<file path="config.mk">
export PLATFORM = ihp-sg13g2
export DESIGN_NAME = alu_op_scheduler
export DESIGN_NICKNAME = d
export VERILOG_FILES = /design/src/rtl/alu_op_scheduler.sv
export SDC_FILE = /design/constraint.sdc
export NUM_CORES = 1
export LEC_CHECK = 0
export ABC_CLOCK_PERIOD_IN_PS = 4100
export BUFFER_PORTS_ARGS = -buffer_cell sg13g2_buf_4
export CAP_MARGIN = 20
export CORE_ASPECT_RATIO = 0.9
export CORE_MARGIN = 30
export CORE_UTILIZATION = 52
export CTS_BUF_LIST = sg13g2_buf_2
export DETAILED_ROUTE_END_ITERATION = 10
export GPL_TIMING_DRIVEN = 0
export PLACE_DENSITY = 0.85
export RECOVER_POWER = 100
export SKIP_CTS_REPAIR_TIMING = 1
export SYNTH_ARGS = -nofsm -noshare
export SYNTH_HDL_FRONTEND = slang
export SYNTH_SLANG_ARGS = --single-unit
</file>
<file path="constraint.sdc">
create_clock -name clk -period 4.1 [get_ports clk]
set_input_delay 0 -clock clk [delete_from_list [all_inputs] [get_ports clk]]
set_output_delay 0 -clock clk [all_outputs]
set_load 0.005 [all_outputs]
</file>
<file path="src/rtl/alu_op_scheduler.sv">
// Round-robin scheduler that routes four requesters onto shared add/sub/mul/div units.
// Optional macro ALU_SCHED_TIMEOUT_EN adds a WAIT watchdog and a timeout output.
module alu_op_scheduler (
   input  logic         clk,
   input  logic         rst,
   input  logic [3:0]   req,
   input  logic [7:0]   req_op,
   input  logic [255:0] req_a,
   input  logic [255:0] req_b,
   output logic [3:0]   unit_start,
   output logic [63:0]  unit_a,
   output logic [63:0]  unit_b,
   input  logic         unit_done,
   input  logic [63:0]  unit_result,
   output logic [3:0]   gnt,
   output logic [63:0]  result,
   output logic         busy
`ifdef ALU_SCHED_TIMEOUT_EN
   ,
   output logic         timeout
`endif
);

   typedef enum logic [1:0] {
      IDLE  = 2'd0,
      ISSUE = 2'd1,
      WAIT  = 2'd2,
      RESP  = 2'd3
   } state_t;

   state_t      state_r;
   state_t      state_s;
   logic [1:0]  ptr_r;
   logic [1:0]  win_r;
   logic [2:0]  pick_s;
   logic [1:0]  pick_op_s;
   logic        to_hit_s;
   logic [3:0]  start_s;
   logic [3:0]  gnt_s;
   logic [63:0] result_s;

   // Nearest requesting index after ptr wins; the loop runs far-to-near so the closest overwrites.
   function automatic logic [2:0] rr_pick(input logic [3:0] r, input logic [1:0] p);
      logic [2:0] pick;
      logic [1:0] idx;
      pick = 3'b000;
      for (int i = 4; i >= 1; i--) begin
         idx = p + 2'(i);
         if (r[idx]) begin
            pick = {1'b1, idx};
         end else begin
            pick = pick;
         end
      end
      return pick;
   endfunction

`ifdef ALU_SCHED_TIMEOUT_EN
   logic [7:0] cnt_r;

   // WAIT-cycle counter; 254 marks the 255th cycle without unit_done.
   always_ff @(posedge clk or posedge rst) begin
      if (rst) begin
         cnt_r <= 8'd0;
      end else if (state_r == WAIT) begin
         cnt_r <= cnt_r + 8'd1;
      end else begin
         cnt_r <= 8'd0;
      end
   end

   assign to_hit_s = (state_r == WAIT) && (cnt_r == 8'd254);

   // Timeout flag accompanies the gnt pulse of a watchdog-terminated transaction.
   always_ff @(posedge clk or posedge rst) begin
      if (rst) begin
         timeout <= 1'b0;
      end else begin
         timeout <= (state_s == RESP) && !unit_done;
      end
   end
`else
   assign to_hit_s = 1'b0;
`endif

   assign pick_s    = rr_pick(req, ptr_r);
   assign pick_op_s = req_op[{pick_s[1:0], 1'b0} +: 2];

   // Next-state logic; unit_done only matters in WAIT.
   always_comb begin
      state_s = state_r;
      case (state_r)
         IDLE: begin
            if (pick_s[2]) begin
               state_s = ISSUE;
            end else begin
               state_s = IDLE;
            end
         end
         ISSUE: state_s = WAIT;
         WAIT: begin
            if (unit_done || to_hit_s) begin
               state_s = RESP;
            end else begin
               state_s = WAIT;
            end
         end
         RESP:    state_s = IDLE;
         default: state_s = IDLE;
      endcase
   end

   // Output values for the upcoming state, registered below so outputs align with state.
   always_comb begin
      start_s  = 4'd0;
      gnt_s    = 4'd0;
      result_s = 64'd0;
      if (state_s == ISSUE) begin
         start_s = 4'b0001 << pick_op_s;
      end else begin
         start_s = 4'd0;
      end
      if (state_s == RESP) begin
         gnt_s    = 4'b0001 << win_r;
         result_s = unit_done ? unit_result : {64{1'b1}};
      end else begin
         gnt_s    = 4'd0;
         result_s = 64'd0;
      end
   end

   // State, winner bookkeeping, operand latch and registered outputs.
   always_ff @(posedge clk or posedge rst) begin
      if (rst) begin
         state_r    <= IDLE;
         ptr_r      <= 2'd3;
         win_r      <= 2'd0;
         unit_a     <= 64'd0;
         unit_b     <= 64'd0;
         unit_start <= 4'd0;
         gnt        <= 4'd0;
         result     <= 64'd0;
         busy       <= 1'b0;
      end else begin
         state_r    <= state_s;
         unit_start <= start_s;
         gnt        <= gnt_s;
         result     <= result_s;
         busy       <= (state_s != IDLE);
         case (state_r)
            IDLE: begin
               if (pick_s[2]) begin
                  win_r  <= pick_s[1:0];
                  unit_a <= req_a[{pick_s[1:0], 6'd0} +: 64];
                  unit_b <= req_b[{pick_s[1:0], 6'd0} +: 64];
               end else begin
                  win_r  <= win_r;
               end
            end
            RESP:    ptr_r <= win_r;
            default: ptr_r <= ptr_r;
         endcase
      end
   end

endmodule

</file>
---- Word level (Yosys, flattened, before mapping) ----
Cells that the tools add are included.
word-level totals
  logic and storage cells ................. 48
  input bits .............................. 591
  bits in registers ....................... 207
  output and inout port bits .............. 201
cells by class
  magnitude comparators ................... 4
  reductions and logical operators ........ 3
  add/subtract/negate cells ............... 3
  multiplexer cells ....................... 19
  shifts and indexed selects .............. 5
  equal/unequal tests ..................... 5
operators by type and width
  cell                   number
  $shiftx A256 B9 Y64    2
  $mux W64               2
  $lt A2 B3 Y1 const B   4
  $mux W3                4
  $bmux W1 S2            4
  $mux W4                2
  $pmux W2 S4            1
  $shiftx A8 B4 Y2       1
  $shl A1 B2 Y4 const A  2
  $eq A2 B2 Y1 const B   3
  $mux W1                6
  $add A2 B2 Y2 const B  2
  $eq A2 B1 Y1 const B   2
  $add A2 B1 Y2 const B  1
  $logic_not A2 Y1       1
  $reduce_and A2 Y1      1
  $reduce_bool A2 Y1     1

---- Depth between registers and ports, before layout ----
Gate-level depths: netlist of run 1.
  depth after elaboration ................. 10
  gate-level depth with buffers ........... 11
  mapped depth without buffers ............ 5

---- Least setup slack after synthesis of run 1 ----
Ideal clock, no wire load.
  path type ............................... flip-flop to flip-flop
  start point ............................. register ptr_r[1]
  end point ............................... register unit_start[0]
  stages on the path, launching flop included .. 10
  period minus slack after synthesis ...... 1325 ps
  slack ................................... 2775 ps
  arrival ................................. 1202 ps
  library setup time ...................... 123 ps
  required time ........................... 3977 ps
  buffers on the path ..................... 4
  cells stage by stage .................... dfrbpq_1 > buf_4 > nand2_1 > a21o_1 > buf_2 > a221oi_1 > buf_4 > buf_16 > mux4_1 > a21oi_1
between the ends
  longest elaborated chain between the ends .. 10
  elaborated cells on any way between the ends .. 21
  those cells by class .................... 3 x add/sub; 1 x eq/ne; 2 x shift; 15 x mux
ends and longest elaborated chain
  item                                                             RTL line  text
  from (decl)                                                      33        logic [1:0] ptr_r;
  from (signal assigned)                                           160       RESP: ptr_r <= win_r;
  from (signal assigned)                                           161       default: ptr_r <= ptr_r;
  $add A2 B2 Y2 / $bmux W1 S2 (equally long branches)              48, 49
  $bmux W1 S2 / $mux W1 (equally long branches)                    49        if (r[idx]) begin
  $mux W1 (not written as such) / $mux W3 (equally long branches)  49
  $mux W3 (2 in a row)                                             49
  $mux W3 *                                                        49
  $mux W1                                                          94        if (pick_s[2]) begin
  $pmux W2 S4                                                      92        case (state_r)
  $eq A2 B1 Y1                                                     118       if (state_s == ISSUE) begin
  $mux W4 *                                                        118
  net start_s[0]                                                   38        logic [3:0] start_s;
  to (signal assigned)                                             146       unit_start <= start_s;
  to (decl)                                                        10        output logic [3:0] unit_start,
Mark *: on every way through the listed nets, which the timed path passes. The rest lies on a longest branch. The select of a mux whose other input is x is not followed.
A chain may end at the register's enable or synchronous reset.

---- Final worst setup path of run 1 ----
  start point ............................. register ptr_r[1]
  end point ............................... register unit_a[42]
between the ends
  longest elaborated chain between the ends .. 7
  elaborated cells on any way between the ends .. 17
  those cells by class .................... 3 x add/sub; 1 x shift; 12 x mux; 1 x reduce/logical
ends and longest elaborated chain
  item                                                             RTL line  text
  $add A2 B2 Y2 / $bmux W1 S2 (equally long branches)              48, 49
  $bmux W1 S2 / $mux W1 (equally long branches)                    49
  $mux W1 (not written as such) / $mux W3 (equally long branches)  49
  $mux W3 (2 in a row)                                             49
  $mux W3 *                                                        49
  $shiftx A256 B9 Y64 / $reduce_and A2 Y1 (equally long branches)  n/a
  to (signal assigned)                                             154       unit_a <= req_a[{pick_s[1:0], 6'd0} +: 64];
  to (decl)                                                        11        output logic [63:0] unit_a,
Every way passes the cells marked *; elsewhere a longest branch is shown, timed or not. The select of a mux whose other input is x is not followed.

==> qor.txt, run 1 <==
status: complete, no violations
WP data arrival: 3.92 ns
std cell rows: 60
Pins Over Slew Limit: 0
Synth Warn #: 1
Die Ht: 288 microns
PwrDens: 248 nW/um^2
Hold Path End: result[9]
worst min path class: in2reg
CP endpoint kind: register
Seq/Total Area, Yosys: 0.338
Root Driver: buf_2
minimum clock period: 3.55 ns
CTS clk-pin slew, worst paths: 0.12 ns
syn nets: 2647
WL/cell: 48.1 microns
largest net degree at the start of global routing: 9
hpwl dp: 122 mm
DRC: 0
Synth Flop Type: dfrbpq_1
all-layer global routing usage: 0.194
Req. time, crit path: 4.47 ns
CP max FO: 8
area grow syn2layout: 66.7%
count leader, synth: nand4_1
Top Ports: 792
Port-buffer cells: 787
Post-Place Setup Slack: 1.42 ns
final setup fails: 0
Final Non-Filler Cells: 3640
Power, Total: 12.4 mW
fraction of layout instances using a drive strength above 1: 0.214
Syn Area/Cell: 14.6 sq um
Cells on Worst Hold Path: 3
fill cell count: 1708
Syn Std Cell Area: 30000 sq um
Critical Setup Path Class: reg2reg
Max-slew headroom: 0.816
antenna violations before repair: 0
die area: 90100 sq um
core area: 57300 sq um
FF-to-FF Start: ptr_r[1]
largest cells by area after synthesis: dfrbpq_1 34%, a221oi_1 12%, nand4_1 11%
Reg2Reg Setup Slack: 0.55 ns
Max VDD drop: 5.79 mV
cell taking the most area after synthesis: dfrbpq_1
Final Cycle Share: 0.866
vias in the first global route: 22000
R2R cell count: 15
CTS Sinks: 207
synth cell count leaders: 291 x nand4_1, 257 x a221oi_1, 207 x dfrbpq_1, 141 x buf_1, 138 x o21ai_1
WL final: 175 mm
Nets: 4198
# H-tree levels: 3
Netlist cell types: 30
Setup WS post-layout: 0.547 ns
Die Wd: 313 microns
max-fanout violation count: 0
Slew @ Worst Pin: 0.460 ns
Overflow after GRT: 0
synthesized flop and latch total: 207
Final Hold Fails: 0
# placed instances: 3154
min-delay src: unit_result[9]
n_taps: 0
total number of vias: 28200
Leak: 1020 nW
clock latency on the worst-skew pair: 0.51 ns
Num CTS Buffers: 61
DRT iter0 DRCs: 3744
DR pass1 iterations: 7
RSZ-0062 raised after global routing: no
clock buffer depth: 3
area post-placement: 43700 sq um
design area: 50000 sq um
initial cell density of the core: 0.524
f_max: 0.281 GHz
Routed Antenna Nets: 0
Final Skew: 0.0406 ns
type of origin of the critical path: register
GPL Wtd Cong: 0.684
MaxCap Viol Count: 0
CTS tree: built
first-pass GRT wire length: 190 mm
worst r2r dst: unit_a[42]
diodes inserted: 0
drt via density: 7.74
post-synth top area share: 0.338
Gate Count Post-Synth: 2056
==> power breakdown <==
group          total [mW]  switching, mW  internal (mW)
Combinational        7.23           3.78           3.44
Sequential           4.07          0.298           3.77
Clock                1.08          0.737          0.340
==> cell usage in the layout (no fill, tap or decap) <==
cell type / netlist / routed
mux2_1: 5 / 5
nor4_2: 1 / 1
inv_1: 137 / 162
a21oi_1: 38 / 38
or4_1: 34 / 34
and4_1: 65 / 65
and3_1: 128 / 128
buf_16: 4 / 3
nor2_1: 6 / 7
nor3_1: 5 / 5
dlygate4sd2_1: 0 / 124
buf_1: 141 / 568
inv_2: 0 / 4
mux4_1: 2 / 2
inv_4: 0 / 2
dfrbpq_1: 207 / 207
nor2b_1: 130 / 130
nand4_1: 291 / 291
nand2_1: 105 / 105
and2_1: 98 / 98
xor2_1: 1 / 1
a21o_1: 97 / 97
nand3_1: 1 / 1
buf_2: 103 / 149
nand3b_1: 1 / 1
nand2b_1: 2 / 2
a221oi_1: 257 / 257
or2_1: 5 / 5
buf_8: 21 / 14
a22oi_1: 1 / 1
buf_4: 31 / 605
dlygate4sd3_1: 0 / 390
o21ai_1: 138 / 138
==> metrics by stage <==
stage          hold slack, ns  utilization  TNS [ns]
6_report               0.0224        0.873         0
5_1_grt               -0.0365        0.873         0
4_1_cts                -0.359        0.776         0
3_5_place_dp            0.150        0.763         0
3_3_place_gp            0.150        0.723   -208.92
2_1_floorplan          0.0865            -         0
==> flip-flops by register name (all words and copies together), names as in the netlist <==
| register | flops |
|---|---|
| result | 64 |
| unit_a | 64 |
| unit_b | 64 |
| gnt | 4 |
| unit_start | 4 |
| ptr_r | 2 |
| state_r | 2 |
| win_r | 2 |
| busy | 1 |
==> cell type report <==
type,count,area [sq um],area share
clock inverters,31,187,0.00374
clock buffers,65,590,0.0118
inverters,137,746,0.0149
multi-input cells,1412,16000,0.320
repair buffers,1488,19500,0.390
flip-flops and latches,207,10100,0.203
plain buffers,300,2830,0.0567
==> worst max path at each step <==
| stage | start | to | slack, ns | cells past startpoint |
|---|---|---|---|---|
| after floorplan | rst | busy | 0.38 | 1 |
| after global placement | rst | unit_b[39] | -1.13 | 2 |
| after detailed placement | ptr_r[1] | unit_a[38] | 1.42 | 14 |
| after CTS | ptr_r[1] | unit_a[42] | 1.40 | 14 |
| after global routing | ptr_r[1] | unit_a[42] | 0.51 | 14 |
| final | ptr_r[1] | unit_a[42] | 0.55 | 15 |
==> cells by family after synthesis <==
group                  count (synthesis)  share of synthesized area
AND/OR/NAND/NOR                      873                      0.309
AO/OA/AOI/OAI                        531                      0.219
buffers and inverters                437                      0.128
flip-flops                           207                      0.338
multiplexers                           7                    0.00557
XOR/XNOR                               1                   0.000484
==> critical path, cell delays in order (launching register included) <==
cell           delay, ns
dfrbpq_1            0.19
dlygate4sd2_1       0.20
buf_1               0.18
nand2_1             0.11
a21o_1              0.13
buf_2               0.08
a221oi_1            0.15
buf_1               0.16
buf_1               0.34
buf_1               0.25
buf_1               0.37
buf_1               0.23
buf_1               0.26
nand4_1             0.26
nand4_1             0.11
dlygate4sd3_1       0.39
==> layer usage <==
metal / vias up / wire length, microns / global-route usage
Metal5: - / 2590 / 0.00235
Metal3: 3414 / 69800 / 0.316
Metal2: 13300 / 71800 / 0.444
Metal1: 11100 / - / -
Metal4: 333 / 30800 / 0.0281
Note: power is estimated with default switching activity, not from simulation.
==> run 2, diff against run 1 <==
--- a/config.mk
+++ b/config.mk
@@ -18,4 +18,5 @@
 export RECOVER_POWER = 100
 export SKIP_CTS_REPAIR_TIMING = 1
+export SLEW_MARGIN = 20
 export SYNTH_ARGS = -nofsm -noshare
 export SYNTH_HDL_FRONTEND = slang
==> constraint.sdc (replaced) <==
create_clock -name clk -period 4.1 [get_ports clk]
set_input_delay 0 -clock clk [delete_from_list [all_inputs] [get_ports clk]]
set_output_delay 0 -clock clk [all_outputs]
set_load 0.01 [all_outputs]
==> run 2 against run 1 <==
  * Critical path depth unchanged
  * Clock skew up 0.0088 ns
  * Maximum frequency down 0.26%
  * Routed wire length about the same
  * Final cell count unchanged
  * First-iteration DRC count up 6.3%
  * Clock power about the same
==> qor.txt, run 2 (synthesis results as in run 1) <==
total number of vias: 28300
max-fanout violation count: 0
clock buffer depth: 3
Root Driver: buf_2
fraction of layout instances using a drive strength above 1: 0.214
diodes inserted: 0
Final Cycle Share: 0.869
Critical Path Slowest Stage Cell: dlygate4sd3_1
WP data arrival: 3.92 ns
Nets: 4198
antenna violations before repair: 0
CTS clk-pin slew, worst paths: 0.12 ns
area grow syn2layout: 63.8%
CP max FO: 8
RSZ-0062 raised after global routing: no
core area: 57300 sq um
CP endpoint kind: register
worst r2r dst: unit_a[42]
min-delay src: unit_result[9]
CTS tree: built
Internal Power: 7.38 mW
clock latency on the worst-skew pair: 0.52 ns
Flop pwr share: 0.331
Net Sw Frac: 0.401
n_taps: 0
hpwl dp: 122 mm
fill cell count: 1815
Max-slew headroom: 0.814
Final Skew: 0.0494 ns
Max VDD drop: 5.45 mV
clock network power share: 0.087
Pins Over Slew Limit: 0
Worst path top cell family by delay: buffers and inverters
Die Wd: 313 microns
GPL Wtd Cong: 0.684
status: complete, no violations
Hold Path End: result[9]
worst-path cell chain: dlygate4sd2_1 > buf_1 > nand2_1 > a21o_1 > buf_2 > a221oi_1 > buf_1 > buf_1 > buf_1 > buf_1 > buf_1 > buf_1 > nand4_1 > nand4_1 > dlygate4sd3_1
WL/cell: 48.0 microns
Routed Antenna Nets: 0
Die Ht: 288 microns
commonest non-fill, non-tap cell in the layout: buf_1
type of origin of the critical path: register
all-layer global routing usage: 0.194
std cell rows: 60
Critical Setup Path Class: reg2reg
R2R cell count: 15
Slew @ Worst Pin: 0.467 ns
first-pass GRT wire length: 190 mm
vias in the first global route: 22000
Cells on Worst Hold Path: 3
Reg2Reg Setup Slack: 0.54 ns
largest net degree at the start of global routing: 9
Reg area: 10100 sq um
routed wl Metal4: 31.2 mm
DRT iter0 DRCs: 3979
CTS Sinks: 207
Req. time, crit path: 4.46 ns
most frequent cells in the layout: 684 x buf_1, 605 x buf_4, 390 x dlygate4sd3_1
Leak: 1060 nW
DR pass1 iterations: 6
Power, Total: 12.3 mW
top flop regs: result x64, unit_a x64, unit_b x64
Port-buffer cells: 787
Final Hold Fails: 0
die area: 90100 sq um
MaxCap Viol Count: 0
Num CTS Buffers: 61
switching pwr: 4.95 mW
final setup fails: 0
Overflow after GRT: 0
worst min path class: in2reg
# placed instances: 3154
Top Ports: 792
area of the multi-input gates: 16000 sq um
Buf/Inv on CP: 10
setup TNS: 0 ns
Max stage delay on crit path: 0.39 ns
drt via density: 7.77
WL final: 175 mm
minimum clock period: 3.56 ns
DRC: 0
Gate power share: 0.581
PwrDens: 251 nW/um^2
FF-to-FF Start: ptr_r[1]
wire length on Metal3: 69.6 mm
Final Non-Filler Cells: 3640
CP most frequent cell: buf_1
# H-tree levels: 3
initial cell density of the core: 0.524
wl on Metal2: 71.3 mm
f_max: 0.281 GHz
[run 2: cell type report]
cell class / count / area share
plain buffers: 300 / 0.0576
clock buffers: 65 / 0.0120
clock inverters: 31 / 0.00380
inverters: 137 / 0.0152
multi-input cells: 1412 / 0.326
flip-flops and latches: 207 / 0.206
repair buffers: 1488 / 0.379
[run 2: per-stage QoR]
stage	setup WS [ns]	instance area, sq um	util	hold slack (ns)
floorplan	0.385	30000	-	0.0865
global placement	-1.13	41400	0.723	0.150
detailed placement	1.42	43700	0.763	0.150
CTS	1.40	44400	0.776	-0.359
global route	0.506	49100	0.858	-0.0365
finish	0.538	49100	0.858	0.0254
[run 2: per-layer routing]
| layer | global-route usage | part of all wire | up-vias |
|---|---|---|---|
| Metal1 | - | - | 11100 |
| Metal2 | 0.444 | 0.41 | 13300 |
| Metal3 | 0.316 | 0.40 | 3509 |
| Metal4 | 0.0281 | 0.18 | 349 |
| Metal5 | 0.00235 | 0.015 | - |
[run 2: power by group through the flow]
stage               sequential [mW]  clock (mW)  combinational (mW)
global placement               4.11           0                5.15
global route                   4.10        1.10                7.42
floorplan                      4.18           0                2.84
detailed placement             4.08           0                5.79
finish                         4.08        1.08                7.17
CTS                            4.04       0.902                5.81
[run 2: worst max-delay path by stage]
stage	startpoint	endpoint	slack, ns	depth (start not counted)
6_report	ptr_r[1]	unit_a[42]	0.54	15
5_1_grt	ptr_r[1]	unit_a[42]	0.51	14
4_1_cts	ptr_r[1]	unit_a[42]	1.40	14
3_5_place_dp	ptr_r[1]	unit_a[38]	1.42	14
2_1_floorplan	rst	busy	0.38	1
3_3_place_gp	rst	unit_b[39]	-1.13	2
[run 2: worst min-delay path: cells and delay by family]
family                 cells  cell delay (ns)
and+or+nand+nor            1             0.07
buffers and inverters      2             0.44
==> run 3, diff against run 2 <==
Settings changed: CORE_MARGIN 30 to 20.
==> run 3 against run 2 <==
  * Critical path depth is the same
  * First-iteration DRC count shrank 9.0%
  * Flip-flop and latch count is the same
  * Clock power shrank 4%
  * Worst setup slack gained 0.0084 ns
  * Largest power group unchanged
  * Via count shrank 1.3%
  * Non-clock buffer count grew 8
  * Clock skew grew 0.026 ns
  * Cell area grew 1.0%
  * Count of clock-buffer cells in the layout is the same
  * Worst hold slack gained 0.0013 ns
==> qor.txt, run 3 (synthesis results as in run 1) <==
Top Ports: 792
Final Hold Fails: 0
drt via density: 7.65
commonest non-fill, non-tap cell in the layout: buf_1
die area: 78500 sq um
max-fanout violation count: 0
initial cell density of the core: 0.532
Power, Total: 12.3 mW
vias in the first global route: 22100
DRC: 0
area of the multi-input gates: 16000 sq um
WL/cell: 44.6 microns
status: complete, no violations
WL final: 162 mm
fill cell count: 1696
RSZ-0062 raised after global routing: no
all-layer global routing usage: 0.209
worst min path class: in2reg
Overflow after GRT: 0
hpwl dp: 113 mm
most frequent cells in the layout: 617 x buf_1, 607 x buf_4, 401 x dlygate4sd3_1
Slew @ Worst Pin: 0.404 ns
Max VDD drop: 5.55 mV
fraction of layout instances using a drive strength above 1: 0.214
Die Ht: 268 microns
Critical Setup Path Class: reg2reg
DRT iter0 DRCs: 3622
Pins Over Slew Limit: 0
total number of vias: 27900
diodes inserted: 0
DR pass1 iterations: 5
Port-buffer cells: 787
area post-placement: 43700 sq um
Finished Core Util: 0.880
Nets: 4203
antenna violations before repair: 0
n_taps: 0
GPL Wtd Cong: 0.644
Num CTS Buffers: 58
CTS clk-pin slew, worst paths: 0.10 ns
Routed Antenna Nets: 0
minimum clock period: 3.55 ns
area grow syn2layout: 65.5%
design area: 49600 sq um
Final Skew: 0.0750 ns
PwrDens: 247 nW/um^2
f_max: 0.281 GHz
core area: 56400 sq um
CTS tree: built
top flop regs: result x64, unit_a x64, unit_b x64
CP max FO: 8
clock latency on the worst-skew pair: 0.56 ns
Req. time, crit path: 4.46 ns
Die Wd: 293 microns
final setup fails: 0
first-pass GRT wire length: 183 mm
CTS Sinks: 207
largest net degree at the start of global routing: 9
type of origin of the critical path: register
WP data arrival: 3.91 ns
clock buffer depth: 3
Max-slew headroom: 0.839
Root Driver: buf_2
std cell rows: 59
CP endpoint kind: register
# H-tree levels: 3
MaxCap Viol Count: 0
hold slack: 0.0268 ns
Leak: 982 nW
Reg area: 10100 sq um
Final Cycle Share: 0.867
-- run 3: changes by cell type in the layout (fill, tap and decap cells not counted), moves of 2 or more --
cell           previous run  this run
buf_1                   684       617
buf_16                    3         1
buf_2                   149       155
buf_4                   605       607
dlygate4sd2_1             8        67
dlygate4sd3_1           390       401
inv_1                   162       160
-- run 3: metrics by stage --
stage          TNS [ns]  setup WS, ns  std cells
2_1_floorplan         0         0.385       2056
4_1_cts               0          1.37       3245
3_5_place_dp          0          1.40       3153
6_report              0         0.547       3644
3_3_place_gp    -207.97         -1.10       2843
5_1_grt               0         0.432       3644
-- run 3: critical path: stages, from the launching register on --
cell and delay (ns):
dfrbpq_1 0.19, buf_1 0.13, or2_1 0.11, buf_1 0.15
nor2_1 0.06, dlygate4sd3_1 0.43, buf_1 0.20, o21ai_1 0.07
buf_1 0.22, buf_1 0.23, buf_1 0.25, dlygate4sd3_1 0.48
buf_1 0.20, a21o_1 0.13, nand4_1 0.12, dlygate4sd3_1 0.43
-- run 3: power breakdown --
| part | switching [mW] | internal (mW) |
|---|---|---|
| registers | 0.291 | 3.78 |
| clock network | 0.709 | 0.333 |
| logic | 3.82 | 3.33 |
| total | 4.82 | 7.44 |
-- run 3: layout make-up --
type                            instances  area share
Timing Repair Buffer                 1496       0.387
Clock inverter                         27     0.00318
Clock buffer                           65      0.0119
Sequential cell                       207       0.204
Inverter                              137      0.0150
Multi-Input combinational cell       1412       0.323
Buffer                                300      0.0561
-- run 3: metal layers --
layer / vias to the layer above / GRT usage / wire (microns)
Metal1: 11100 / - / -
Metal2: 13000 / 0.481 / 65900
Metal3: 3499 / 0.338 / 63900
Metal4: 302 / 0.0291 / 29800
Metal5: - / 0.00496 / 2840
-- run 3: path summary, 6_finish.rpt --
path	from	slack, ns	end	depth (start not counted)
max in group asynchronous	rst	2.27	result[2]	8
max	state_r[1]	0.55	unit_a[18]	15
min in group asynchronous	rst	0.59	unit_a[41]	4
min	unit_result[16]	0.03	result[16]	3
max reg2reg	state_r[1]	0.55	unit_a[18]	15
min reg2reg	unit_a[34]	0.35	unit_a[34]	2
